## src/rtl/vadd_sequencer.sv

```systemverilog
// vadd_sequencer: steps one vector-add instruction through a shared 24-bit
// floating-point adder (sign[23], mantissa[22:8], exponent[7:0]).
//
// Three-stage pipeline. An element is read in cycle k, the operands are
// registered in k+1, the sum is registered in k+2, and it is written in k+3.
//
// Ports
//   clk, rst                      clock and synchronous active-high reset
//   start, vlen, *_base           launch; vlen and bases are sampled in IDLE
//   stall                         freezes the pipeline, counters and FSM
//   rd_en, rd_addr_a/b, rd_data_* register-file read port (data one cycle later)
//   add_data_1/2, add_sum         adder operands (registered) and adder result
//   wr_en, wr_addr, wr_data       register-file write port
//   busy, done, ovf, sign_err     status; ovf and sign_err are sticky until start
module vadd_sequencer #(
  parameter int WORD_SIZE = 24,
  parameter int ADDR_W    = 8,
  parameter int VLEN_W    = 6
) (
  input  logic                 clk,
  input  logic                 rst,
  input  logic                 start,
  input  logic [VLEN_W-1:0]    vlen,
  input  logic [ADDR_W-1:0]    src_a_base,
  input  logic [ADDR_W-1:0]    src_b_base,
  input  logic [ADDR_W-1:0]    dst_base,
  input  logic                 stall,
  output logic                 rd_en,
  output logic [ADDR_W-1:0]    rd_addr_a,
  output logic [ADDR_W-1:0]    rd_addr_b,
  input  logic [WORD_SIZE-1:0] rd_data_a,
  input  logic [WORD_SIZE-1:0] rd_data_b,
  output logic [WORD_SIZE-1:0] add_data_1,
  output logic [WORD_SIZE-1:0] add_data_2,
  input  logic [WORD_SIZE-1:0] add_sum,
  output logic                 wr_en,
  output logic [ADDR_W-1:0]    wr_addr,
  output logic [WORD_SIZE-1:0] wr_data,
  output logic                 busy,
  output logic                 done,
  output logic                 ovf,
  output logic                 sign_err
);

  typedef enum logic [1:0] {IDLE, RUN, DRAIN, FIN} state_t;

  state_t                state_q, state_d;
  logic [VLEN_W-1:0]     idx_q, idx_d, vlen_q, vlen_d;
  logic [ADDR_W-1:0]     a_base_q, a_base_d, b_base_q, b_base_d, d_base_q, d_base_d;
  // Stage 0: a read is outstanding; its data arrives in this cycle.
  logic                  rd_pend_q, rd_pend_d;
  logic [ADDR_W-1:0]     dst_p_q, dst_p_d;
  // Skid: holds read data that arrived while stall was high.
  logic                  skid_vld_q, skid_vld_d;
  logic [WORD_SIZE-1:0]  skid_a_q, skid_a_d, skid_b_q, skid_b_d;
  // Stage 1: adder operands.
  logic                  v1_q, v1_d;
  logic [WORD_SIZE-1:0]  add1_q, add1_d, add2_q, add2_d;
  logic [ADDR_W-1:0]     dst1_q, dst1_d;
  // Stage 2: registered sum waiting to be written.
  logic                  v2_q, v2_d;
  logic [WORD_SIZE-1:0]  wr_data_q, wr_data_d;
  logic [ADDR_W-1:0]     wr_addr_q, wr_addr_d;
  logic                  ovf_q, ovf_d, sign_q, sign_d;

  always_comb begin
    state_d    = state_q;
    idx_d      = idx_q;
    vlen_d     = vlen_q;
    a_base_d   = a_base_q;
    b_base_d   = b_base_q;
    d_base_d   = d_base_q;
    rd_pend_d  = 1'b0;
    dst_p_d    = dst_p_q;
    skid_vld_d = skid_vld_q;
    skid_a_d   = skid_a_q;
    skid_b_d   = skid_b_q;
    v1_d       = v1_q;
    add1_d     = add1_q;
    add2_d     = add2_q;
    dst1_d     = dst1_q;
    v2_d       = v2_q;
    wr_data_d  = wr_data_q;
    wr_addr_d  = wr_addr_q;
    ovf_d      = ovf_q;
    sign_d     = sign_q;

    case (state_q)
      IDLE: if (start) begin
        vlen_d   = vlen;
        a_base_d = src_a_base;
        b_base_d = src_b_base;
        d_base_d = dst_base;
        idx_d    = '0;
        ovf_d    = 1'b0;
        sign_d   = 1'b0;
        state_d  = (vlen != '0) ? RUN : FIN;
      end
      RUN: if (!stall) begin
        rd_pend_d = 1'b1;
        dst_p_d   = d_base_q + ADDR_W'(idx_q);
        idx_d     = idx_q + VLEN_W'(1);
        if (idx_q == vlen_q - VLEN_W'(1)) state_d = DRAIN;
      end
      // Leave once the last element is in stage 2; its write happens this cycle.
      DRAIN: if (!stall && !rd_pend_q && !skid_vld_q && !v1_q) state_d = FIN;
      default: state_d = IDLE;
    endcase

    // Read data is only valid for one cycle, so catch it even under stall.
    if (rd_pend_q && stall) begin
      skid_vld_d = 1'b1;
      skid_a_d   = rd_data_a;
      skid_b_d   = rd_data_b;
    end

    if (!stall) begin
      v2_d = v1_q;
      if (v1_q) begin
        wr_data_d = add_sum;
        wr_addr_d = dst1_q;
        // Exponent wrap: an operand already at max exponent and the result wrapped to 0.
        if ((add1_q[7:0] == 8'hFF || add2_q[7:0] == 8'hFF) && add_sum[7:0] == 8'h00)
          ovf_d = 1'b1;
        if (add1_q[WORD_SIZE-1] || add2_q[WORD_SIZE-1]) sign_d = 1'b1;
      end
      v1_d = rd_pend_q || skid_vld_q;
      if (rd_pend_q) begin
        add1_d = rd_data_a;
        add2_d = rd_data_b;
        dst1_d = dst_p_q;
      end else if (skid_vld_q) begin
        add1_d     = skid_a_q;
        add2_d     = skid_b_q;
        dst1_d     = dst_p_q;
        skid_vld_d = 1'b0;
      end
    end
  end

  always_ff @(posedge clk) begin
    if (rst) begin
      state_q    <= IDLE;
      idx_q      <= '0;
      vlen_q     <= '0;
      a_base_q   <= '0;
      b_base_q   <= '0;
      d_base_q   <= '0;
      rd_pend_q  <= 1'b0;
      dst_p_q    <= '0;
      skid_vld_q <= 1'b0;
      skid_a_q   <= '0;
      skid_b_q   <= '0;
      v1_q       <= 1'b0;
      add1_q     <= '0;
      add2_q     <= '0;
      dst1_q     <= '0;
      v2_q       <= 1'b0;
      wr_data_q  <= '0;
      wr_addr_q  <= '0;
      ovf_q      <= 1'b0;
      sign_q     <= 1'b0;
    end else begin
      state_q    <= state_d;
      idx_q      <= idx_d;
      vlen_q     <= vlen_d;
      a_base_q   <= a_base_d;
      b_base_q   <= b_base_d;
      d_base_q   <= d_base_d;
      rd_pend_q  <= rd_pend_d;
      dst_p_q    <= dst_p_d;
      skid_vld_q <= skid_vld_d;
      skid_a_q   <= skid_a_d;
      skid_b_q   <= skid_b_d;
      v1_q       <= v1_d;
      add1_q     <= add1_d;
      add2_q     <= add2_d;
      dst1_q     <= dst1_d;
      v2_q       <= v2_d;
      wr_data_q  <= wr_data_d;
      wr_addr_q  <= wr_addr_d;
      ovf_q      <= ovf_d;
      sign_q     <= sign_d;
    end
  end

  assign rd_en      = (state_q == RUN) && !stall;
  assign rd_addr_a  = a_base_q + ADDR_W'(idx_q);
  assign rd_addr_b  = b_base_q + ADDR_W'(idx_q);
  assign add_data_1 = add1_q;
  assign add_data_2 = add2_q;
  assign wr_en      = v2_q && !stall;
  assign wr_addr    = wr_addr_q;
  assign wr_data    = wr_data_q;
  assign busy       = (state_q == RUN) || (state_q == DRAIN);
  assign done       = (state_q == FIN);
  assign ovf        = ovf_q;
  assign sign_err   = sign_q;

endmodule

```

## config.mk

```make
export PLATFORM = asap7
export DESIGN_NAME = vadd_sequencer
export DESIGN_NICKNAME = d
export VERILOG_FILES = /design/src/rtl/vadd_sequencer.sv
export SDC_FILE = /design/constraint.sdc
export NUM_CORES = 1
export LEC_CHECK = 0
export ABC_AREA = 0
export BUFFER_PORTS_ARGS = -buffer_cell BUFx4_ASAP7_75t_R
export CAP_MARGIN = 0
export CORE_MARGIN = 2
export CORE_UTILIZATION = 45
export CORNER = BC
export DETAILED_ROUTE_END_ITERATION = 7
export PLACE_DENSITY_LB_ADDON = 0.25
export SYNTH_ARGS = -nofsm -noshare
export SYNTH_HDL_FRONTEND = slang
export SYNTH_SLANG_ARGS = --single-unit
export TNS_END_PERCENT = 1
```

## constraint.sdc

```tcl
# times in ps, capacitances in fF
create_clock -name clk -period 220 [get_ports clk]
set_input_delay 44 -clock clk [delete_from_list [all_inputs] [get_ports clk]]
set_output_delay 44 -clock clk [all_outputs]
set_load 2 [all_outputs]
```

==> reports/results.ini, run 1 <==
[final_layout]
multi_input_comb_area_um2 = 63.8
seqCellArea_um2 = 54.9
nets = 1322
drive_gt1_share_pct = 50.5
fillCellCount = 1448
diodes = 0
area_delta_synth_final_pct = 25.4

[global_route]
busiest_layer = M2
grt_pass1_wl_um = 4380
grt.m4_usage_pct = 4.12
track_usage_pct = 7.74
grt_max_degree = 71
first_global_vias = 8279
grt_util_m3_pct = 12.9
use_m2_pct = 18.7
overflow = 0

[timing]
finalSetupViolations = 15
finalCriticalPeriod_ps = 297
worst_slack_ps = -77.2
fin_skew_ps = 5.17
clock.fmax_mhz = 3370
fin_crit_sh_pct = 135
tightest_slew_ps = 126
timing.setup.tns_ps = -833
slew_violations = 0
hold_viol_final = 0
rsz0062_at_grt = yes
slew_headroom_pct = 60.7

[synthesis]
synthFlopType = DFFHQNx1
synth.most_common_cell = DFFHQNx1
yosys_warnings = 1
synth_common_cells = DFFHQNx1, OA211x2, NAND2x1
yosysTopAreaCell = DFFHQNx1
synth_area_um2 = 129
synthCells = 986
synth-seq-cells = 188
syn_nets = 1101
synthArstFlopShare_pct = 0
ys_seq_area_share_pct = 42.4
ys_types = 35
yosysTopAreaCellShare_pct = 42.4
avgSynthCellArea_um2 = 0.131
synth_area_leaders = DFFHQNx1, OA211x2, NAND2x1, OR2x2, BUFx2

[setup_path]
end_kind = primary output
worstPathRequired_ps = 176
cp.arrival_ps = 253
startpoint_type = flop
crit_type = reg2out
path_max_fanout = 4

[outcome]
violations = setup timing
outcome = complete, but fails checks

[die]
die_height_um = 21.0
top_level_ports = 208
die_w_um = 21.0
initial_core_util_pct = 45.7
die_area_um2 = 439
rows = 62
fp.coreArea_um2 = 283

[cts]
cts_max_path_buffers = 2
numCtsBuffers = 17
cts_tree = done
clkTransAtPathRegs_ps = 18
cts_max_level = 4
insertion_delay_ps = 65
root_buffer = BUFx4
clock-sinks = 188

[route]
wl_m2_um = 1200
num_vias = 9356
antenna_left = 0
dr.pass1.iters = 4
drc = 0
wl_m4_um = 358
via_per_inst = 6.97
detail_route.iter0.violations = 211
wl_um = 2880
dr_wl_m3_um = 1180
post_drt_wl_per_cell_um = 2.14

[place]
dp_hpwl_um = 2150
io_buffer_count = 207
gp_congestion = 0.553

[power_and_ir_drop]
power_mw = 3.10
ir_worst_vdd_mv = 8.59
p_leak_nw = 117
power_density_nw_per_um2 = 19100

[flow_run]
maxCapViolCount = 0

[worst_hold_path]
hold_path_class = in2reg

## critical path, stage by stage, from the launching register on
cell and delay (ps):
DFFHQNx1 44, OR2x2 22, MAJx2 21, MAJx2 22, FAx1 18, XNOR2x2 25, XNOR2x2 25, BUFx6f 12
## per-stage QoR
stage,instance area (um2),util (%),instances,setup slack [ps],hold slack (ps)
6_report,162,57.4,1342,-77.2,3.70
5_1_grt,162,57.4,1342,-85.5,0.0288
4_1_cts,162,57.2,1334,-80.1,1.53
3_5_place_dp,155,54.7,1301,-19.7,44.3
3_3_place_gp,155,54.7,1301,-19.1,43.8
2_1_floorplan,129,-,986,-16.1,44.6
## area by class of cell
type                    instances  share of cell area [%]
clock inverters                 7                   0.835
clock buffers                  23                    3.12
inverters                     110                    3.00
well taps                     124                    2.23
repair buffers                282                    17.7
multi-input cells             608                    39.3
flip-flops and latches        188                    33.8
## cells in the final DEF, fill, tap and decap left out, types with 3 or more instances in the layout
cell / Yosys / layout
OA21x2: 7 / 7
BUFx5: 0 / 5
AOI211x1: 4 / 4
FAx1: 9 / 9
OAI21x1: 4 / 4
BUFx2: 76 / 9
AO21x1: 58 / 58
CKINVDCx5p33: 0 / 3
OR3x1: 34 / 33
OA211x2: 175 / 175
OR4x1: 11 / 11
OR3x2: 2 / 3
BUFx12: 0 / 3
DFFHQNx2: 0 / 4
AND3x1: 10 / 10
BUFx3: 3 / 54
OR5x1: 4 / 4
BUFx24: 0 / 3
INVx2: 2 / 4
AOI21x1: 5 / 5
BUFx6f: 1 / 13
AND5x1: 4 / 4
BUFx4: 0 / 199
AND2x2: 9 / 9
BUFx10: 0 / 16
BUFx4f: 0 / 3
NAND2x1: 152 / 152
XOR2x2: 10 / 10
MAJx2: 6 / 6
XNOR2x2: 17 / 17
DFFHQNx1: 188 / 184
INVx1: 108 / 106
NOR3x1: 3 / 3
OR2x2: 64 / 64
NOR2x1: 8 / 8
## sequential cells by signal, indices dropped and copies added (netlist names), 24 cells and up
register,count
add_data_1,24
add_data_2,24
skid_a_q,24
skid_b_q,24
wr_data,24
## report_power, final
group	internal (mW)	switching (mW)	total, mW
logic	0.282	0.205	0.487
registers	1.37	0.0448	1.42
clock network	0.677	0.516	1.19
## per-layer routing
metal  vias to the layer above  part of all wire [%]
M4                         111                    12
M1                        3769                     -
M6                           0                     0
M2                        4961                    42
M5                           0                   4.9
M7                           -                     0
M3                         515                    41
## path summary, 6_finish.rpt
kind              startpoint            to  slack, ps  depth (start not counted)
setup / recovery    idx_q[0]  rd_addr_a[4]        -77                          7
hold / removal       vlen[3]     vlen_q[3]          4                          2
setup reg to reg    idx_q[1]    dst_p_q[6]          6                          7
hold reg to reg         v1_q          v2_q         44                          1
## what timing repair did
action | 4_1_cts | 5_1_grt
hold endpoints to repair | 1 | 8
setup endpoints to repair | 16 | 19
setup buffers | 2 | 0
resized for setup | 16 | 1
hold buffers | 1 | 8
pin swaps | 16 | 3
## cells by family after synthesis
family,Yosys count,share of synthesized area (%)
xor+xnor,27,3.35
buf+inv,190,8.34
fa+ha+maj,15,2.03
compound gates,263,22.9
simple gates,303,21.0
flops,188,42.4
No activity file was read; power rests on OpenSTA's default activity.
==> run 2, diff against run 1 <==
REMOVE_ABC_BUFFERS = 1   (was default)
==> run 2 against run 1 <==
Compared with the run above: the flow still finishes with violations (setup timing); design area barely moved; routed wire length rose by 1.4%; clock-buffer cell count fell by 2; via count rose by 1.1%; sequential cell count did not move; clock power barely moved; die area did not move; global-route usage rose by 0.22 points; power fell by 0.87%.
==> reports/results.ini, run 2 (synthesized netlist as in run 1, its figures left out) <==
[outcome]
outcome = complete, but fails checks
violations = setup timing

[timing]
slew_violations = 0  ; unchanged
fin_crit_sh_pct = 136  ; +0.96 points
slew_headroom_pct = 54.4  ; -6.2 points
timing.setup.tns_ps = -872  ; -39.2 ps
finalSetupViolations = 19  ; +4
clock.fmax_mhz = 3340  ; -0.71%
rsz0062_at_grt = yes
finalCriticalPeriod_ps = 299  ; +2.11 ps
tightest_slew_ps = 146  ; +20.0 ps
worst_slack_ps = -79.3  ; -2.11 ps
hold_viol_final = 0  ; unchanged
fin_skew_ps = 5.34  ; +0.177 ps

[setup_path]
end_kind = primary output
crit_type = reg2out
path_max_fanout = 3  ; -1
worstPathRequired_ps = 176  ; about the same
startpoint_type = flop
cp.arrival_ps = 255  ; +2 ps
rrSetupSlack_ps = -4  ; -10 ps

[final_layout]
nets = 1320  ; -0.15%
diodes = 0  ; unchanged
layout_common_cells = BUFx4, DFFHQNx1, OA211x2
area_delta_synth_final_pct = 25.4  ; about the same
stdcell_area_um2 = 162  ; about the same
final_common_cell = BUFx4
drive_gt1_share_pct = 50.3  ; -0.16 points

[cts]
cts_tree = done
insertion_delay_ps = 65  ; about the same
numCtsBuffers = 17  ; unchanged
cts_max_path_buffers = 2  ; unchanged
cts_max_level = 4  ; unchanged
root_buffer = BUFx4
clock-sinks = 188  ; unchanged
clkTransAtPathRegs_ps = 17  ; about the same

[route]
via_per_inst = 7.05  ; +1.1%
num_vias = 9461  ; +1.1%
post_drt_wl_per_cell_um = 2.17  ; +1.4%
dr.pass1.iters = 4  ; unchanged
wl_um = 2920  ; +1.4%
drc = 0  ; unchanged
antenna_left = 0  ; unchanged
detail_route.iter0.violations = 232  ; +10%

[die]
die_height_um = 21.0  ; unchanged
die_w_um = 21.0  ; unchanged
rows = 62  ; unchanged
initial_core_util_pct = 45.7  ; unchanged
top_level_ports = 208  ; unchanged
die_area_um2 = 439  ; unchanged
fp.coreArea_um2 = 283  ; unchanged

[global_route]
grt_pass1_wl_um = 4500  ; +2.8%
track_usage_pct = 7.96  ; +0.22 points
grt_max_degree = 97  ; +37%
overflow = 0  ; unchanged
first_global_vias = 8644  ; +4.4%

[worst_hold_path]
hold_path_class = in2reg

[place]
dp_hpwl_um = 2090  ; -2.9%
post_dp_cell_area_um2 = 154  ; -0.18%
io_buffer_count = 207  ; unchanged
dpl_worst_slack_ps = -19.0  ; +0.672 ps
gp_congestion = 0.541  ; -2.3%

[power_and_ir_drop]
power_density_nw_per_um2 = 18900  ; -0.81%
p_leak_nw = 116  ; -0.35%
ir_worst_vdd_mv = 6.71  ; -22%

[flow_run]
maxCapViolCount = 0  ; unchanged

[run 2: path summary, 6_finish.rpt]
kind                 startpoint      endpoint  cells past startpoint
setup / recovery       idx_q[0]  rd_addr_b[4]                      7
hold / removal    src_b_base[6]   b_base_q[6]                      2
setup reg to reg       idx_q[0]    dst_p_q[6]                      9
hold reg to reg            v1_q          v2_q                      1
[run 2: area by class of cell]
class                      instances  area [um2]
clock buffer                      21        4.27
clock inverter                    11        1.95
fill                            1496         121
inverter                         110        4.87
multi-input combinational        608        63.8
sequential                       188        54.9
tap                              124        3.62
timing repair buffer             280        28.9
[run 2: what timing repair did]
item / in CTS / in global routing
pin swaps: 18 / 9
setup buffers: 1 / 1
resized for setup: 21 / 3
setup endpoints to repair: 18 / 19
endpoints found under the hold margin: 0 / 12
hold buffers: 0 / 12
[run 2: metal layers]
layer	GRT usage [%]	wire length (um)
M2	17.8	1130
M7	0	0
M4	3.11	259
M5	4.19	240
M3	14.3	1290
M6	0	0
[run 2: report_power, final]
part           switching [mW]  internal [mW]  total [mW]
clock network           0.565          0.591        1.16
logic                   0.209          0.290       0.499
registers              0.0446           1.37        1.42
[run 2: critical path, stage by stage (launching register included)]
cell      delay [ps]
DFFHQNx1          42
OR2x2             22
MAJx2             22
MAJx2             22
FAx1              18
XNOR2x2           25
XNOR2x2           25
BUFx6f            13
[run 2: metrics by stage]
stage	total power [mW]	util, %	hold WS (ps)	instances
6_report	3.07	57.3	3.98	1342
5_1_grt	3.15	57.3	0.322	1342
4_1_cts	3.08	57.0	0.820	1329
3_5_place_dp	1.94	54.6	44.6	1296
3_3_place_gp	1.94	54.6	45.0	1296
2_1_floorplan	1.78	-	40.3	906
==> run 3, diff against run 2 <==
SKIP_CTS_REPAIR_TIMING = 1   (was default)
clock period = 320 ps   (was 220 ps; I/O delays follow)
==> run 3 against run 2 <==
Compared with the run above: the flow still finishes with violations (setup timing); routed wire length shrank 2.0%; worst setup slack improved by 64 ps; clock skew increased by 0.79 ps; final cell count shrank 3.6%; sequential power decreased by 31%; global-route usage shrank 0.13 points; clock power is 28% lower.
==> reports/results.ini, run 3 (synthesized netlist as in run 1, its figures left out) <==
[route]
via_per_inst = 7.11  ; +0.86%
num_vias = 9201  ; -2.7%
antenna_left = 0  ; unchanged
drc = 0  ; unchanged
detail_route.iter0.violations = 209  ; -9.9%
wl_um = 2860  ; -2.0%
post_drt_wl_per_cell_um = 2.21  ; +1.7%
dr.pass1.iters = 3  ; -1

[final_layout]
diodes = 0  ; unchanged
nets = 1273  ; -3.6%
layout_common_cells = BUFx4, DFFHQNx1, OA211x2
area_delta_synth_final_pct = 21.9
drive_gt1_share_pct = 48.5  ; -1.8 points
fillCellCount = 1484  ; -0.80%
stdcell_count = 1294  ; -3.6%
final_common_cell = BUFx4

[timing]
tightest_slew_ps = 176  ; +30.2 ps
finalSetupViolations = 5  ; -14
worst_slack_ps = -15.0  ; +64.2 ps
hold-worst-slack_ps = 21.7  ; +17.7 ps
timing.setup.tns_ps = -54.9  ; +817 ps
hold_viol_final = 0  ; unchanged
fin_crit_sh_pct = 105
slew_violations = 0  ; unchanged
rsz0062_at_grt = yes
slew_headroom_pct = 45.0  ; -9.4 points
finalCriticalPeriod_ps = 335
clock.fmax_mhz = 2980
fin_skew_ps = 6.14  ; +0.795 ps

[cts]
cts_max_level = 4  ; unchanged
insertion_delay_ps = 66  ; about the same
root_buffer = BUFx4
numCtsBuffers = 17  ; unchanged
cts_max_path_buffers = 2  ; unchanged
cts_tree = done
clock-sinks = 188  ; unchanged
clkTransAtPathRegs_ps = 16  ; about the same

[place]
dp_hpwl_um = 2050  ; -1.7%
gp_congestion = 0.547  ; +1.1%
dp.cells = 1259  ; -2.9%
io_buffer_count = 207  ; unchanged

[setup_path]
worstPathRequired_ps = 256  ; +80 ps
path_max_fanout = 6  ; +3
rrSetupSlack_ps = 80  ; +84 ps
startpoint_type = flop
crit_type = reg2out
cp.arrival_ps = 271  ; +16 ps
end_kind = primary output
rr_worst_depth = 9  ; unchanged

[global_route]
first_global_vias = 8493  ; -1.7%
grt_max_degree = 97  ; unchanged
track_usage_pct = 7.84  ; -0.13 points
overflow = 0  ; unchanged
grt_pass1_wl_um = 4450  ; -1.1%

[power_and_ir_drop]
pwr-share-comb_pct = 14.6  ; -1.6 points
power_mw = 2.13  ; -30%
p_int_mw = 1.60  ; -29%
ir_worst_vdd_mv = 4.46  ; -33%
power_density_nw_per_um2 = 13500  ; -29%
p_sw_mw = 0.540  ; -34%
p_leak_nw = 110  ; -5.2%
pwr-share-seq_pct = 46.0  ; about the same
swShare_pct = 25.3  ; -1.4 points
clockPowerShare_pct = 39.3  ; +1.7 points

[worst_hold_path]
hold_path_class = in2reg
holdPathStages = 2  ; unchanged

[flow_run]
maxCapViolCount = 0  ; unchanged

[die]
die_area_um2 = 439  ; unchanged
initial_core_util_pct = 45.7  ; unchanged
die_height_um = 21.0  ; unchanged
die_w_um = 21.0  ; unchanged
fp.coreArea_um2 = 283  ; unchanged
rows = 62  ; unchanged
top_level_ports = 208  ; unchanged

[outcome]
violations = setup timing
outcome = complete, but fails checks

[run 3: changes by cell type in the layout (fill, tap and decap cells not counted), moves of 2 or more]
cell      before  now
DFFHQNx1     186  182
BUFx3         45   19
DFFHQNx2       2    6
BUFx2         12    1
BUFx4f         3    1
BUFx4        197  204
BUFx6f        20    9
BUFx5          5    1
INVx6          4    2
[run 3: layout make-up]
class,instances,area (um2),share of cell area [%]
clock buffer,22,4.99,3.16
clock inverter,9,1.65,1.04
inverter,110,4.87,3.09
sequential,188,54.9,34.8
tap,124,3.62,2.29
timing repair buffer,233,23.9,15.2
multi-input combinational,608,63.8,40.4
[run 3: worst paths after layout]
path               startpoint           end
setup / recovery     idx_q[0]  rd_addr_b[4]
hold / removal    dst_base[0]   d_base_q[0]
setup reg to reg     idx_q[0]    dst_p_q[6]
hold reg to reg          v1_q          v2_q
[run 3: worst max-delay path: stages, from the launching register on]
cell and delay, ps:
DFFHQNx2 50, OR2x2 23, MAJx2 23, MAJx2 22
FAx1 17, XNOR2x2 26, XNOR2x2 24, BUFx4 19
[run 3: per-layer routing]
metal  wire (um)  up-vias  GRT usage [%]  part of all wire, %
M1             -     3671              -                    -
M6             0        0              0                    0
M3          1280      465           14.3                   45
M4           271      167           3.19                  9.5
M5           203        6           3.54                  7.1
M2          1100     4892           17.6                   39
M7             0        -              0                    0
[run 3: through the flow]
step                      utilization (%)  setup slack [ps]  cell area [um2]
final                                55.7             -15.0              158
after floorplan                         -              -184              123
after CTS                            55.5             -26.9              157
after global routing                 55.7             -24.8              158
after detailed placement             53.2              45.0              151
after global placement               53.2              45.5              151
[run 3: power by group through the flow]
stage / clock [mW] / sequential [mW] / combinational, mW
global route: 0.875 / 0.984 / 0.329
CTS: 0.851 / 0.983 / 0.312
floorplan: 0 / 1.01 / 0.212
finish: 0.840 / 0.982 / 0.313
detailed placement: 0 / 1.01 / 0.310
global placement: 0 / 1.01 / 0.309
